<file path="src/rtl/lfsr_pkg.sv">
// rtl/lfsr_pkg.sv - shared widths, reset seed, FSM states and feedback function for the LFSR arbiter
package lfsr_pkg;

  localparam int WIDTH = 6;
  localparam logic [WIDTH-1:0] SEED_DEFAULT = 6'b111111;

  typedef enum logic [1:0] {
    IDLE    = 2'd0,
    SEED    = 2'd1,
    STEP    = 2'd2,
    DELIVER = 2'd3
  } state_t;

  // One advance: q0<=q5, q1<=q0, q2<=q1, q3<=q2^q5, q4<=q3, q5<=q4
  function automatic logic [WIDTH-1:0] lfsr_step(input logic [WIDTH-1:0] v);
    return {v[4], v[3], v[2] ^ v[5], v[1], v[0], v[5]};
  endfunction

endpackage

</file>
<file path="src/rtl/lfsr_core.sv">
// rtl/lfsr_core.sv - 6-bit feedback shift register with load (priority) and advance enable
module lfsr_core
  import lfsr_pkg::*;
(
  input  logic             clk,
  input  logic             rst,
  input  logic             load,
  input  logic [WIDTH-1:0] load_val,
  input  logic             en,
  output logic [WIDTH-1:0] q
);

  always_ff @(posedge clk or negedge rst) begin
    if (!rst) begin
      q <= SEED_DEFAULT;
    end else if (load) begin
      q <= load_val;
    end else if (en) begin
      q <= lfsr_step(q);
    end
  end

endmodule

</file>
<file path="src/rtl/lfsr_arb_ctrl.sv">
// rtl/lfsr_arb_ctrl.sv - round-robin sequencer sharing one LFSR between two requesters
module lfsr_arb_ctrl
  import lfsr_pkg::*;
#(
  parameter int STEPS = 6,
  parameter int NREQ  = 2
) (
  input  logic             clk,
  input  logic             rst,
  input  logic             cfg_seed_valid,
  input  logic [WIDTH-1:0] cfg_seed,
  input  logic [NREQ-1:0]  req,
  output logic [NREQ-1:0]  gnt,
  output logic             rnd_valid,
  output logic [WIDTH-1:0] rnd_data,
  output logic             busy
);

  localparam logic [5:0] STEPS_W = 6'(STEPS);

  state_t           state, state_nxt;
  logic [5:0]       cnt;
  logic             rr_ptr;
  logic [WIDTH-1:0] seed_q;
  logic [WIDTH-1:0] lfsr_q;
  logic [WIDTH-1:0] load_val;
  logic             lfsr_load;
  logic             lfsr_en;
  logic [NREQ-1:0]  gnt_sel;

  // A zero seed would lock the register up, so it is replaced by the default.
  assign load_val = (seed_q == '0) ? SEED_DEFAULT : seed_q;
  assign busy     = (state != IDLE);

  lfsr_core u_core (
    .clk      (clk),
    .rst      (rst),
    .load     (lfsr_load),
    .load_val (load_val),
    .en       (lfsr_en),
    .q        (lfsr_q)
  );

  always_comb begin
    gnt_sel = '0;
    if (req == 2'b11) begin
      gnt_sel = rr_ptr ? 2'b01 : 2'b10;
    end else if (req[0]) begin
      gnt_sel = 2'b01;
    end else if (req[1]) begin
      gnt_sel = 2'b10;
    end
  end

  always_ff @(posedge clk or negedge rst) begin
    if (!rst) begin
      state <= IDLE;
    end else begin
      state <= state_nxt;
    end
  end

  always_comb begin
    state_nxt = state;
    lfsr_load = 1'b0;
    lfsr_en   = 1'b0;
    case (state)
      IDLE: begin
        if (cfg_seed_valid) begin
          state_nxt = SEED;
        end else if (req != '0) begin
          state_nxt = STEP;
        end
      end
      SEED: begin
        lfsr_load = 1'b1;
        state_nxt = IDLE;
      end
      STEP: begin
        lfsr_en = 1'b1;
        if (cnt == 6'd1) begin
          state_nxt = DELIVER;
        end
      end
      DELIVER: state_nxt = IDLE;
      default: state_nxt = IDLE;
    endcase
  end

  // The word is registered on the last advance so it lines up with DELIVER.
  always_ff @(posedge clk or negedge rst) begin
    if (!rst) begin
      gnt       <= '0;
      rnd_valid <= 1'b0;
      rnd_data  <= '0;
      cnt       <= '0;
      rr_ptr    <= 1'b1;
      seed_q    <= '0;
    end else begin
      case (state)
        IDLE: begin
          if (cfg_seed_valid) begin
            seed_q <= cfg_seed;
          end else if (req != '0) begin
            gnt <= gnt_sel;
            cnt <= STEPS_W;
          end
        end
        STEP: begin
          cnt <= cnt - 6'd1;
          if (cnt == 6'd1) begin
            rnd_valid <= 1'b1;
            rnd_data  <= lfsr_step(lfsr_q);
          end
        end
        DELIVER: begin
          gnt       <= '0;
          rnd_valid <= 1'b0;
          rr_ptr    <= gnt[1];
        end
        default: ;
      endcase
    end
  end

endmodule
</file>
<file path="config.mk">
export PLATFORM = asap7
export DESIGN_NAME = lfsr_arb_ctrl
export DESIGN_NICKNAME = d
export VERILOG_FILES = /design/src/rtl/lfsr_pkg.sv /design/src/rtl/lfsr_core.sv /design/src/rtl/lfsr_arb_ctrl.sv
export SDC_FILE = /design/constraint.sdc
export NUM_CORES = 1
export LEC_CHECK = 0
export BUFFER_PORTS_ARGS = -buffer_cell BUFx2_ASAP7_75t_R
export CORE_ASPECT_RATIO = 1.4
export CORE_MARGIN = 1
export CORE_UTILIZATION = 45
export CORNER = TC
export DETAILED_ROUTE_END_ITERATION = 7
export PLACE_DENSITY = 0.74
export SYNTH_ARGS = -nofsm -noshare
export SYNTH_HDL_FRONTEND = slang
export SYNTH_SLANG_ARGS = --single-unit
</file>
<file path="constraint.sdc">
# times in ps, capacitances in fF
create_clock -name clk -period 239 [get_ports clk]
set_input_delay 0 -clock clk [delete_from_list [all_inputs] [get_ports clk]]
set_output_delay 0 -clock clk [all_outputs]
set_load 2 [all_outputs]
</file>
==> results of run 1 <==
cells by family (layout without fill, tap and decap cells):
group                     after synthesis  after routing  share of synthesized area
DFF                                    30             30                      0.525
and+or+nand+nor                        41             41                      0.185
AOI/OAI and AO/OA                      40             40                      0.208
other                                   1             30                    0.00202
buffers and inverters                  22             78                     0.0578
xor gates and xnor gates                3              3                     0.0222
cells in the final DEF (no fill, tap or decap):
| master | Yosys | final |
|---|---|---|
| OR2x4 | 1 | 1 |
| BUFx10 | 0 | 1 |
| BUFx2 | 3 | 51 |
| BUFx8 | 0 | 1 |
| OR3x1 | 1 | 1 |
| XOR2x2 | 1 | 1 |
| BUFx3 | 0 | 8 |
| AND2x2 | 3 | 3 |
| NOR2x1 | 12 | 12 |
| OA211x2 | 2 | 2 |
| AND5x2 | 1 | 1 |
| XNOR2x2 | 2 | 2 |
| AND3x1 | 6 | 6 |
| AO21x1 | 12 | 12 |
| TIEHIx1 | 1 | 30 |
| NAND2x1 | 9 | 9 |
| NAND3x1 | 1 | 1 |
| DFFASRHQNx1 | 30 | 30 |
| OAI22x1 | 3 | 3 |
| AOI21x1 | 3 | 3 |
| OA22x2 | 1 | 1 |
| AND4x1 | 4 | 4 |
| OA21x2 | 14 | 14 |
| INVx1 | 17 | 17 |
| AND2x4 | 1 | 1 |
| AOI211x1 | 5 | 5 |
| OR2x2 | 2 | 2 |
per-layer routing:
metal | vias up | share of wire | global-route usage
M7 | - | 0 | 0
M6 | 0 | 0 | 0
M5 | 0 | 0.029 | 0.0200
M4 | 16 | 0.068 | 0.0256
M3 | 55 | 0.58 | 0.150
M2 | 825 | 0.32 | 0.113
M1 | 595 | - | -
registers in the layout, indices dropped and copies added, names as in the netlist:
| register | flops |
|---|---|
| rnd_data | 6 |
| gnt | 2 |
| u_core.q | 6 |
| rnd_valid | 1 |
| rr_ptr | 1 |
| state | 2 |
| seed_q | 6 |
| cnt | 6 |
worst max-delay path, cell delays in order, from the launching register on:
cell and delay [ps]:
DFFASRHQNx1 75, AND4x1 40, AND5x2 66, OA21x2 33
repair_timing:
item	in CTS	in global routing
hold buffers	22	3
endpoints found under the hold margin	39	3
setup endpoints to repair	0	6
setup buffers	0	1
cell type report:
type | count | area share
clock buffer | 8 | 0.0282
inverter | 17 | 0.0257
tie | 30 | 0.0453
tap | 60 | 0.0604
timing repair buffer | 53 | 0.137
sequential | 30 | 0.392
multi-input combinational | 84 | 0.311
final timing paths:
| check | end | depth (start not counted) |
|---|---|---|
| setup reg to reg | rnd_data[2] | 3 |
| max in group asynchronous | state[0] | 5 |
| hold reg to reg | u_core.q[2] | 1 |
| setup / recovery | rnd_data[2] | 3 |
| hold / removal | seed_q[1] | 4 |
| min in group asynchronous | u_core.q[4] | 5 |
report_power, final:
group,switching [mW],total [mW],internal (mW)
combinational,0.175,0.364,0.189
sequential,0.0605,0.310,0.249
clock,0.0490,0.106,0.0566
per-stage QoR:
stage	util	cells	TNS [ps]	total power [mW]
2_1_floorplan	-	166	0	0.595
3_3_place_gp	0.556	248	0	0.659
3_5_place_dp	0.556	248	0	0.668
4_1_cts	0.607	278	0	0.778
5_1_grt	0.614	282	-0.706	0.808
6_report	0.614	282	0	0.779
==> results.md, run 1 <==
* status: complete, no violations
* cell types with the largest area share after synthesis: DFFASRHQNx1 (52%), OA21x2 (6.6%), AO21x1 (4.8%)
* number of warning messages in the yosys log: 1
* remaining global-route overflow: 0
* slack of the critical path: 5.92 ps
* classification of the worst setup path: flip-flop to flip-flop
* Clock Tree Buf Depth: 2
* area occupied by multi-input gates: 9.01 um2
* clock-pin slew on the worst setup and hold paths: 28 ps
* pwr dens: 26900 nW/um2
* post-cts repair resize count: 0
* final setup skew: 4.17 ps
* average cell area after synthesis: 0.158 um2
* number of vias per cell after detailed routing: 5.29
* GP Congestion: 0.531
* via count of the routed design: 1491
* standard-cell row count: 30
* Least-Margin Pin Slew: 98.8 ps
* Final Routed Wirelength: 384 um
* placed wire-length estimate after detailed placement: 280 um
* Synth area leader: DFFASRHQNx1
* synthesis-to-layout area growth: 33.7%
* total non-filler cell area in the finished layout: 29.0 um2
* combined flip-flop and latch cell area: 11.4 um2
* number of setup violations in the final report: 0
* DRC violations left: 0
* r2r setup slk: 6 ps
* Iteration-0 DRC Markers: 48
* y dimension of the die: 10.2 um
* final critical-path required period: 233 ps
* ant diodes: 0
* Unique masters post-synth: 25
* worst skew pair latency: 49 ps
* RSZ-0062 raised after global routing: true
* type of origin of the critical path: flip-flop
* synthesized instance count: 137
* fraction of layout cells with a size suffix above 1: 0.401
* main flop type after synthesis: DFFASRHQNx1
* maximum number of pins on one net before global-route repair: 24
* required time at the endpoint of the critical path: 273 ps
* Die Wd: 7.87 um
* Layout Nets: 232
* Syn Std Cell Area: 21.7 um2
* cell with the most instances after synthesis: DFFASRHQNx1
* Highest Clock Rate: 4.29 GHz
* cell types with the highest counts after synthesis: DFFASRHQNx1 (30), INVx1 (17), OA21x2 (14), AO21x1 (12), NOR2x1 (12)
* global-route wire length before repair: 638 um
* Max rail drop VDD: 10.1 mV
* Pins Over Slew Limit: 0
* worst slack after detailed placement: 10.1 ps
* total global-route track usage: 0.0640
* top-level I/O count: 21
* hold crit path type: input pin to flip-flop
* CTS buffer count: 5
* core region area: 47.2 um2
* Slew headroom: 0.691
* detailed-routing wirelength on M2: 122 um
* DRT Pass-1 Iters: 2
* register area share after synthesis: 0.525
* biggest fanout along the worst timing path: 14
* count of input and output buffers: 20
* Final ANT Viol Nets: 0
* master cell of the clock root buffer: BUFx2
* via count of the first global-routing pass: 1512
* beginning of the worst register-to-register path: cnt[1]
* average detailed-routed wire length per instance: 1.36 um
* Total Die Area: 80.3 um2
* Cell Area, Placed: 26.3 um2
* number of levels in the clock H-tree: 2
* final-report hold violation count: 0
* M4 wire len: 26 um
* share of flip-flops with an asynchronous set or reset: 1.00
* Synth top area share: 0.525
* leakage component of the power: 18.5 nW
* detailed-routed wire length on M3: 224 um
* number of fillers in the final layout: 261
* worst hold margin: 2.03 ps
* max-cap violation count: 0
* endpoint class of the critical path: flip-flop
* crit path from: cnt[1]
* worst endpoint data arrival time: 267 ps
* beginning of the worst hold path: cfg_seed[1]
* sinks on the clock net: 30
* final clock period utilization by the worst path: 0.975
* clock tree from TritonCTS: done
* number of synthesized register bits: 30
* Initial Utilization: 0.459
Note: power is estimated with default switching activity, not from simulation.
==> run 2: changes to the inputs <==
Settings changed: MAX_ROUTING_LAYER set to M5.
==> run 2 against run 1 <==
Compared with the run above:
- sequential share of layout area shrank 0.20 points
- global-route usage grew 2.6 points
- non-clock buffer count grew 2
- clock skew shrank 0.26 ps
- clock power is essentially flat
- utilization grew 0.31 points
- fmax shrank 1.2%
- register-to-register slack lost 3 ps
- hold slack gained 9.8 ps
- power grew 2.2%
- critical endpoint is now cnt[2]
==> results.md, run 2 (synthesized netlist as in run 1, its figures left out) <==
* CTS buffer count: 5, unchanged
* endpoint class of the critical path: flip-flop
* sinks on the clock net: 30, unchanged
* Total Die Area: 80.3 um2, unchanged
* DRT Pass-1 Iters: 2, unchanged
* Die Wd: 7.87 um, unchanged
* final clock period utilization by the worst path: 0.987, +0.0120
* number of cells in the finished layout apart from fillers: 284, +0.71%
* y dimension of the die: 10.2 um, unchanged
* placed wire-length estimate after detailed placement: 271 um, -3.0%
* beginning of the worst register-to-register path: state[1]
* post-cts repair resize count: 0, unchanged
* classification of the worst setup path: flip-flop to flip-flop
* total non-filler cell area in the finished layout: 29.1 um2, +0.50%
* global-route wire length before repair: 677 um, +6.1%
* maximum number of pins on one net before global-route repair: 24, unchanged
* GP Congestion: 0.528, -0.62%
* Iteration-0 DRC Markers: 11, -77%
* cell count after placement: 248, unchanged
* Sum Neg Setup Slack: 0 ps, unchanged
* detailed-routing wirelength on M2: 118 um, -3.3%
* Post-CTS Setup Inserts: 0, unchanged
* standard-cell row count: 30, unchanged
* Crit-path slowest cell: DFFASRHQNx1
* Clock Tree Buf Depth: 2, unchanged
* via count of the first global-routing pass: 1522, +0.66%
* number of levels in the clock H-tree: 2, unchanged
* status: complete, no violations
* Cell Area, Placed: 26.3 um2, unchanged
* total global-route track usage: 0.0896, +0.0256
* via count of the routed design: 1528, +2.5%
* fraction of layout cells with a size suffix above 1: 0.406, +0.00535
* biggest fanout along the worst timing path: 7, -7
* Max rail drop VDD: 9.87 mV, -1.9%
* worst endpoint data arrival time: 281 ps, +15 ps
* master cell of the clock root buffer: BUFx2
* type of origin of the critical path: flip-flop
* number of vias per cell after detailed routing: 5.38, +1.8%
* pwr dens: 27300 nW/um2, +1.7%
* Layout Nets: 234, +0.86%
* Final Routed Wirelength: 393 um, +2.3%
* number of setup violations in the final report: 0, unchanged
* max-cap violation count: 0, unchanged
* remaining global-route overflow: 0, unchanged
* Initial Utilization: 0.459, unchanged
* Slew headroom: 0.690, -0.000949
* r2r setup slk: 3 ps, -3 ps
* hold crit path type: input pin to asynchronous set/reset pin
* Pins Over Slew Limit: 0, unchanged
* final critical-path required period: 236 ps, +2.86 ps
* final-report hold violation count: 0, unchanged
* detailed-routed wire length on M3: 231 um, +3.1%
* core region area: 47.2 um2, unchanged
* delay of the slowest cell on the worst path: 76 ps, about the same
* final setup skew: 3.91 ps, -0.259 ps
* most common cell after layout, fill and taps aside: BUFx2
* ant diodes: 0, unchanged
* clock-pin slew on the worst setup and hold paths: 31 ps, +3 ps
* DRC violations left: 0, unchanged
* synthesis-to-layout area growth: 34.4%
* top-level I/O count: 21, unchanged
* leading cell types in the layout, fill and taps excluded: BUFx2 (53), DFFASRHQNx1 (30), TIEHIx1 (30), INVx1 (17), OA21x2 (14)
* RSZ-0062 raised after global routing: true
* Highest Clock Rate: 4.24 GHz, -1.2%
* post-layout utilization of the core: 0.617, +0.00309
* required time at the endpoint of the critical path: 284 ps, +12 ps
* count of input and output buffers: 20, unchanged
* cells along the critical path: INVx1 > AND4x1 > XNOR2x2 > OR2x4
* average detailed-routed wire length per instance: 1.38 um, +1.6%
* leakage component of the power: 18.6 nW, +0.85%
* Final ANT Viol Nets: 0, unchanged
* power consumption: 0.796 mW, +2.2%
* Least-Margin Pin Slew: 99.1 ps, +0.304 ps
* worst skew pair latency: 51 ps, +2 ps
* clock tree from TritonCTS: done
* crit path from: state[1]
* M4 wire len: 30 um, +15%
## run 2: where the power goes
part / total (mW) / switching [mW] / leakage (nW) / internal (mW)
combinational: 0.379 / 0.180 / 12.4 / 0.199
sequential: 0.310 / 0.0610 / 5.20 / 0.249
clock: 0.108 / 0.0531 / 0.989 / 0.0546
total: 0.796 / 0.294 / 18.6 / 0.503
## run 2: per-layer routing
metal	vias up	share of wire	global-route usage
M6	0	0	-
M4	19	0.076	0.0240
M2	829	0.30	0.121
M5	0	0.033	0.0227
M1	599	-	-
M7	-	0	-
M3	81	0.59	0.163
## run 2: per-stage QoR
stage / hold slack (ps) / worst slack, ps
after floorplan: -26.7 / 2.89
after global placement: 24.7 / 13.6
after detailed placement: 24.8 / 11.5
after CTS: 11.9 / 4.32
after global routing: 11.9 / -0.918
final: 11.9 / 3.06
## run 2: what timing repair did
action                                  4_1_cts  5_1_grt
hold buffers                                 28        0
endpoints found under the setup margin        0        2
hold endpoints to repair                     39        0
## run 2: critical path: cells and delay by family (launching register included)
family / cells / cell delay, ps
xor gates and xnor gates: 1 / 38
and+or+nand+nor: 2 / 76
buffers and inverters: 1 / 41
DFF: 1 / 76
## run 2: path summary, 6_finish.rpt
| kind | end | cells after the start |
|---|---|---|
| min in group clk | state[0] | 4 |
| worst max register to register | cnt[2] | 4 |
| worst max-delay path | cnt[2] | 4 |
| worst min-delay path | u_core.q[3] | 5 |
| max in group asynchronous | seed_q[3] | 5 |
| worst min register to register | rr_ptr | 1 |
## run 2: layout make-up
type	count	area, um2
Fill cell	249	18.1
Tap cell	60	1.75
Inverter	17	0.744
Tie cell	30	1.31
Multi-Input combinational cell	84	9.01
Clock buffer	7	0.744
Sequential cell	30	11.4
Timing Repair Buffer	55	4.11
Clock inverter	1	0.0875
==> run 3: changes to the inputs <==
Settings changed: CAP_MARGIN set to 5, PLACE_DENSITY 0.74 to 0.73, SYNTH_HIERARCHICAL set to 1, SYNTH_MINIMUM_KEEP_SIZE set to 0.
==> run 3 against run 2 <==
Compared with the run above:
- flip-flop and latch count stayed put
- sequential share of layout area is 1.6 points lower
- routed wire length shrank 4.6%
- cell count is 9.2% higher
- utilization is 1.0 points lower
- synthesized area increased by 6.3%
- first-iteration DRC count rose to 6.3 times the previous value
- power is 2.8% higher
- clock power about the same
- non-clock buffer count up 1
- sequential power fell by 3%
- critical endpoint is now rnd_data[3]
- largest power group unchanged
==> results.md, run 3 <==
* status: complete, no violations
* placed wire-length estimate after detailed placement: 253 um, -6.6%
* Die Wd: 8.05 um, +2.3%
* M3 track utilization from global routing: 0.122, -0.0414
* final critical-path required period: 230 ps, -5.91 ps
* biggest fanout along the worst timing path: 9, +2
* remaining global-route overflow: 0, unchanged
* count of cells along the worst register-to-register path: 4, unchanged
* total global-route track usage: 0.0778, -0.0118
* main flop type after synthesis: DFFASRHQNx1
* Layout Nets: 258, +10%
* classification of the worst setup path: flip-flop to flip-flop
* end of the worst register-to-register path: rnd_data[3]
* Total Die Area: 84.2 um2, +4.8%
* worst skew pair latency: 52 ps, about the same
* cell types with the highest counts after synthesis: DFFASRHQNx1 (30), INVx1 (28), AO21x1 (19), NAND2x1 (15), AND3x1 (12)
* worst endpoint data arrival time: 265 ps, -16 ps
* Final ANT Viol Nets: 0, unchanged
* core region area: 50.2 um2, +6.2%
* number of setup violations in the final report: 0, unchanged
* number of vias per cell after detailed routing: 5.26, -2.3%
* Cell Int Power: 0.518 mW, +3.0%
* Syn Std Cell Area: 23.0 um2, +6.3%
* Synth top area share: 0.494, -0.0309
* Iteration-0 DRC Markers: 69, +58
* Final Routed Wirelength: 375 um, -4.6%
* Sum Neg Setup Slack: 0 ps, unchanged
* top-level I/O count: 21, unchanged
* net switching power: 0.301 mW, +2.5%
* total non-filler cell area in the finished layout: 30.4 um2, +4.4%
* Max rail drop VDD: 4.58 mV, -54%
* synthesis-to-layout area growth: 32.0%
* Post-CTS Setup Inserts: 0, unchanged
* type of origin of the critical path: flip-flop
* Least-Margin Pin Slew: 98.2 ps, -0.923 ps
* ant diodes: 0, unchanged
* Unique masters post-synth: 30, +20%
* Sw Ratio: 0.368, -0.00112
* fraction of layout cells with a size suffix above 1: 0.375, -0.0313
* hold crit path type: input pin to asynchronous set/reset pin
* Crit-path slowest cell: DFFASRHQNx1
* destination of the critical timing path: rnd_data[3]
* average detailed-routed wire length per instance: 1.21 um, -13%
* part of the power in registers: 0.368, -0.021
* via count of the routed design: 1630, +6.7%
* M4 Track Usage GR: 0.0227, -0.00131
* delay of the slowest cell on the worst path: 81 ps, +5 ps
* DRT Pass-1 Iters: 4, +2
* number of warning messages in the yosys log: 33, +32
* Clk pwr share: 0.132, -0.003
* synthesized instance count: 162, +18%
* register area share after synthesis: 0.494, -0.0309
* crit path from: cnt[0]
* Initial Utilization: 0.459, about the same
* count of input and output buffers: 20, unchanged
* most common cell after layout, fill and taps aside: BUFx2
* leading cell types in the layout, fill and taps excluded: BUFx2 (54), DFFASRHQNx1 (30), TIEHIx1 (30), INVx1 (28), AO21x1 (19)
* leakage component of the power: 19.7 nW, +5.5%
* Highest Clock Rate: 4.35 GHz, +2.6%
* clock-pin slew on the worst setup and hold paths: 32 ps, about the same
* Cell Area, Placed: 27.4 um2, +4.4%
* Slew headroom: 0.693, +0.00288
* final setup skew: 4.75 ps, +0.842 ps
* sinks on the clock net: 30, unchanged
* RSZ-0062 raised after global routing: false
* y dimension of the die: 10.5 um, +2.5%
* cell with the most instances after synthesis: DFFASRHQNx1
* cells along the critical path: INVx1 > AND4x2 > AO21x1 > OA21x2
* master cell of the clock root buffer: BUFx2
* CTS buffer count: 5, unchanged
* global-route wire length before repair: 652 um, -3.7%
* number of synthesized register bits: 30, unchanged
* beginning of the worst register-to-register path: cnt[0]
* final-report hold violation count: 0, unchanged
* number of levels in the clock H-tree: 2, unchanged
* maximum number of pins on one net before global-route repair: 24, unchanged
* endpoint class of the critical path: flip-flop
* required time at the endpoint of the critical path: 274 ps, -10 ps
* Pins Over Slew Limit: 0, unchanged
* final clock period utilization by the worst path: 0.962, -0.0247
* combinational cell fraction of total power: 0.499, +0.023
* via count of the first global-routing pass: 1599, +5.1%
* DRC violations left: 0, unchanged
* GP Congestion: 0.518, -2.0%
* cell types with the largest area share after synthesis: DFFASRHQNx1 (49%), AO21x1 (7.2%), NAND2x1 (5.7%)
* max-cap violation count: 0, unchanged
* standard-cell row count: 31, +3.3%
* clock tree from TritonCTS: done
* most congested layer reported by global routing: M2
* pwr dens: 26900 nW/um2, -1.5%
* Clock Tree Buf Depth: 2, unchanged
* average cell area after synthesis: 0.142 um2, -10%
* r2r setup slk: 9 ps, +6 ps
* Synth area leader: DFFASRHQNx1
* global-route track usage on M2: 0.125, +0.00389
* share of flip-flops with an asynchronous set or reset: 1.00, unchanged
-- run 3: layout make-up --
type / count / area [um2]
repair buffers: 56 / 4.18
well taps: 62 / 1.81
fillers: 268 / 19.8
inverters: 29 / 1.31
multi-input cells: 95 / 9.59
flip-flops and latches: 30 / 11.4
clock inverters: 1 / 0.0875
clock buffers: 7 / 0.744
tie cells: 30 / 1.31
-- run 3: kinds of logic after synthesis --
family          synth area share
other cells              0.00380
compound gates             0.195
flops                      0.494
buf+inv                   0.0886
xor+xnor                  0.0209
simple gates               0.198
-- run 3: power groups by stage --
stage | clock (mW) | combinational [mW] | sequential [mW]
final | 0.108 | 0.409 | 0.302
after global placement | 0 | 0.376 | 0.306
after global routing | 0.114 | 0.430 | 0.307
after detailed placement | 0 | 0.378 | 0.306
after CTS | 0.110 | 0.406 | 0.301
after floorplan | 0 | 0.337 | 0.297
-- run 3: worst max-delay path, delay by kind of cell, from the launching register on --
family	cells	cell delay, ps
simple gates	1	57
buf+inv	1	29
flops	1	81
compound gates	2	47
-- run 3: worst min path at each step --
stage | endpoint | slack [ps] | cells past startpoint
2_1_floorplan | rr_ptr | -27 | 0
3_3_place_gp | seed_q[0] | 25 | 2
3_5_place_dp | seed_q[0] | 25 | 2
4_1_cts | gnt[0] | 0.4 | 4
5_1_grt | seed_q[3] | 12 | 5
6_report | u_core/q[0] | 11 | 5
-- run 3: repair_timing --
item / 4_1_cts / 5_1_grt
hold endpoints to repair: 38 / 2
setup endpoints to repair: 0 / 3
hold buffers: 27 / 2
gates resized for setup: 0 / 1
-- run 3: per-stage QoR --
stage	total power [mW]	instances	utilization	setup WS [ps]	hold WS, ps
after floorplan	0.634	190	-	0.0533	-26.7
after global placement	0.682	273	0.546	13.4	24.5
after detailed placement	0.684	273	0.546	10.6	24.8
after CTS	0.817	308	0.602	5.55	0.358
after global routing	0.851	310	0.606	2.76	11.6
final	0.819	310	0.606	8.97	11.2
-- run 3: metal layers --
layer	up-vias	wire length [um]
M7	-	0
M6	0	0
M5	0	13
M4	15	22
M3	55	193
M2	886	145
M1	674	-
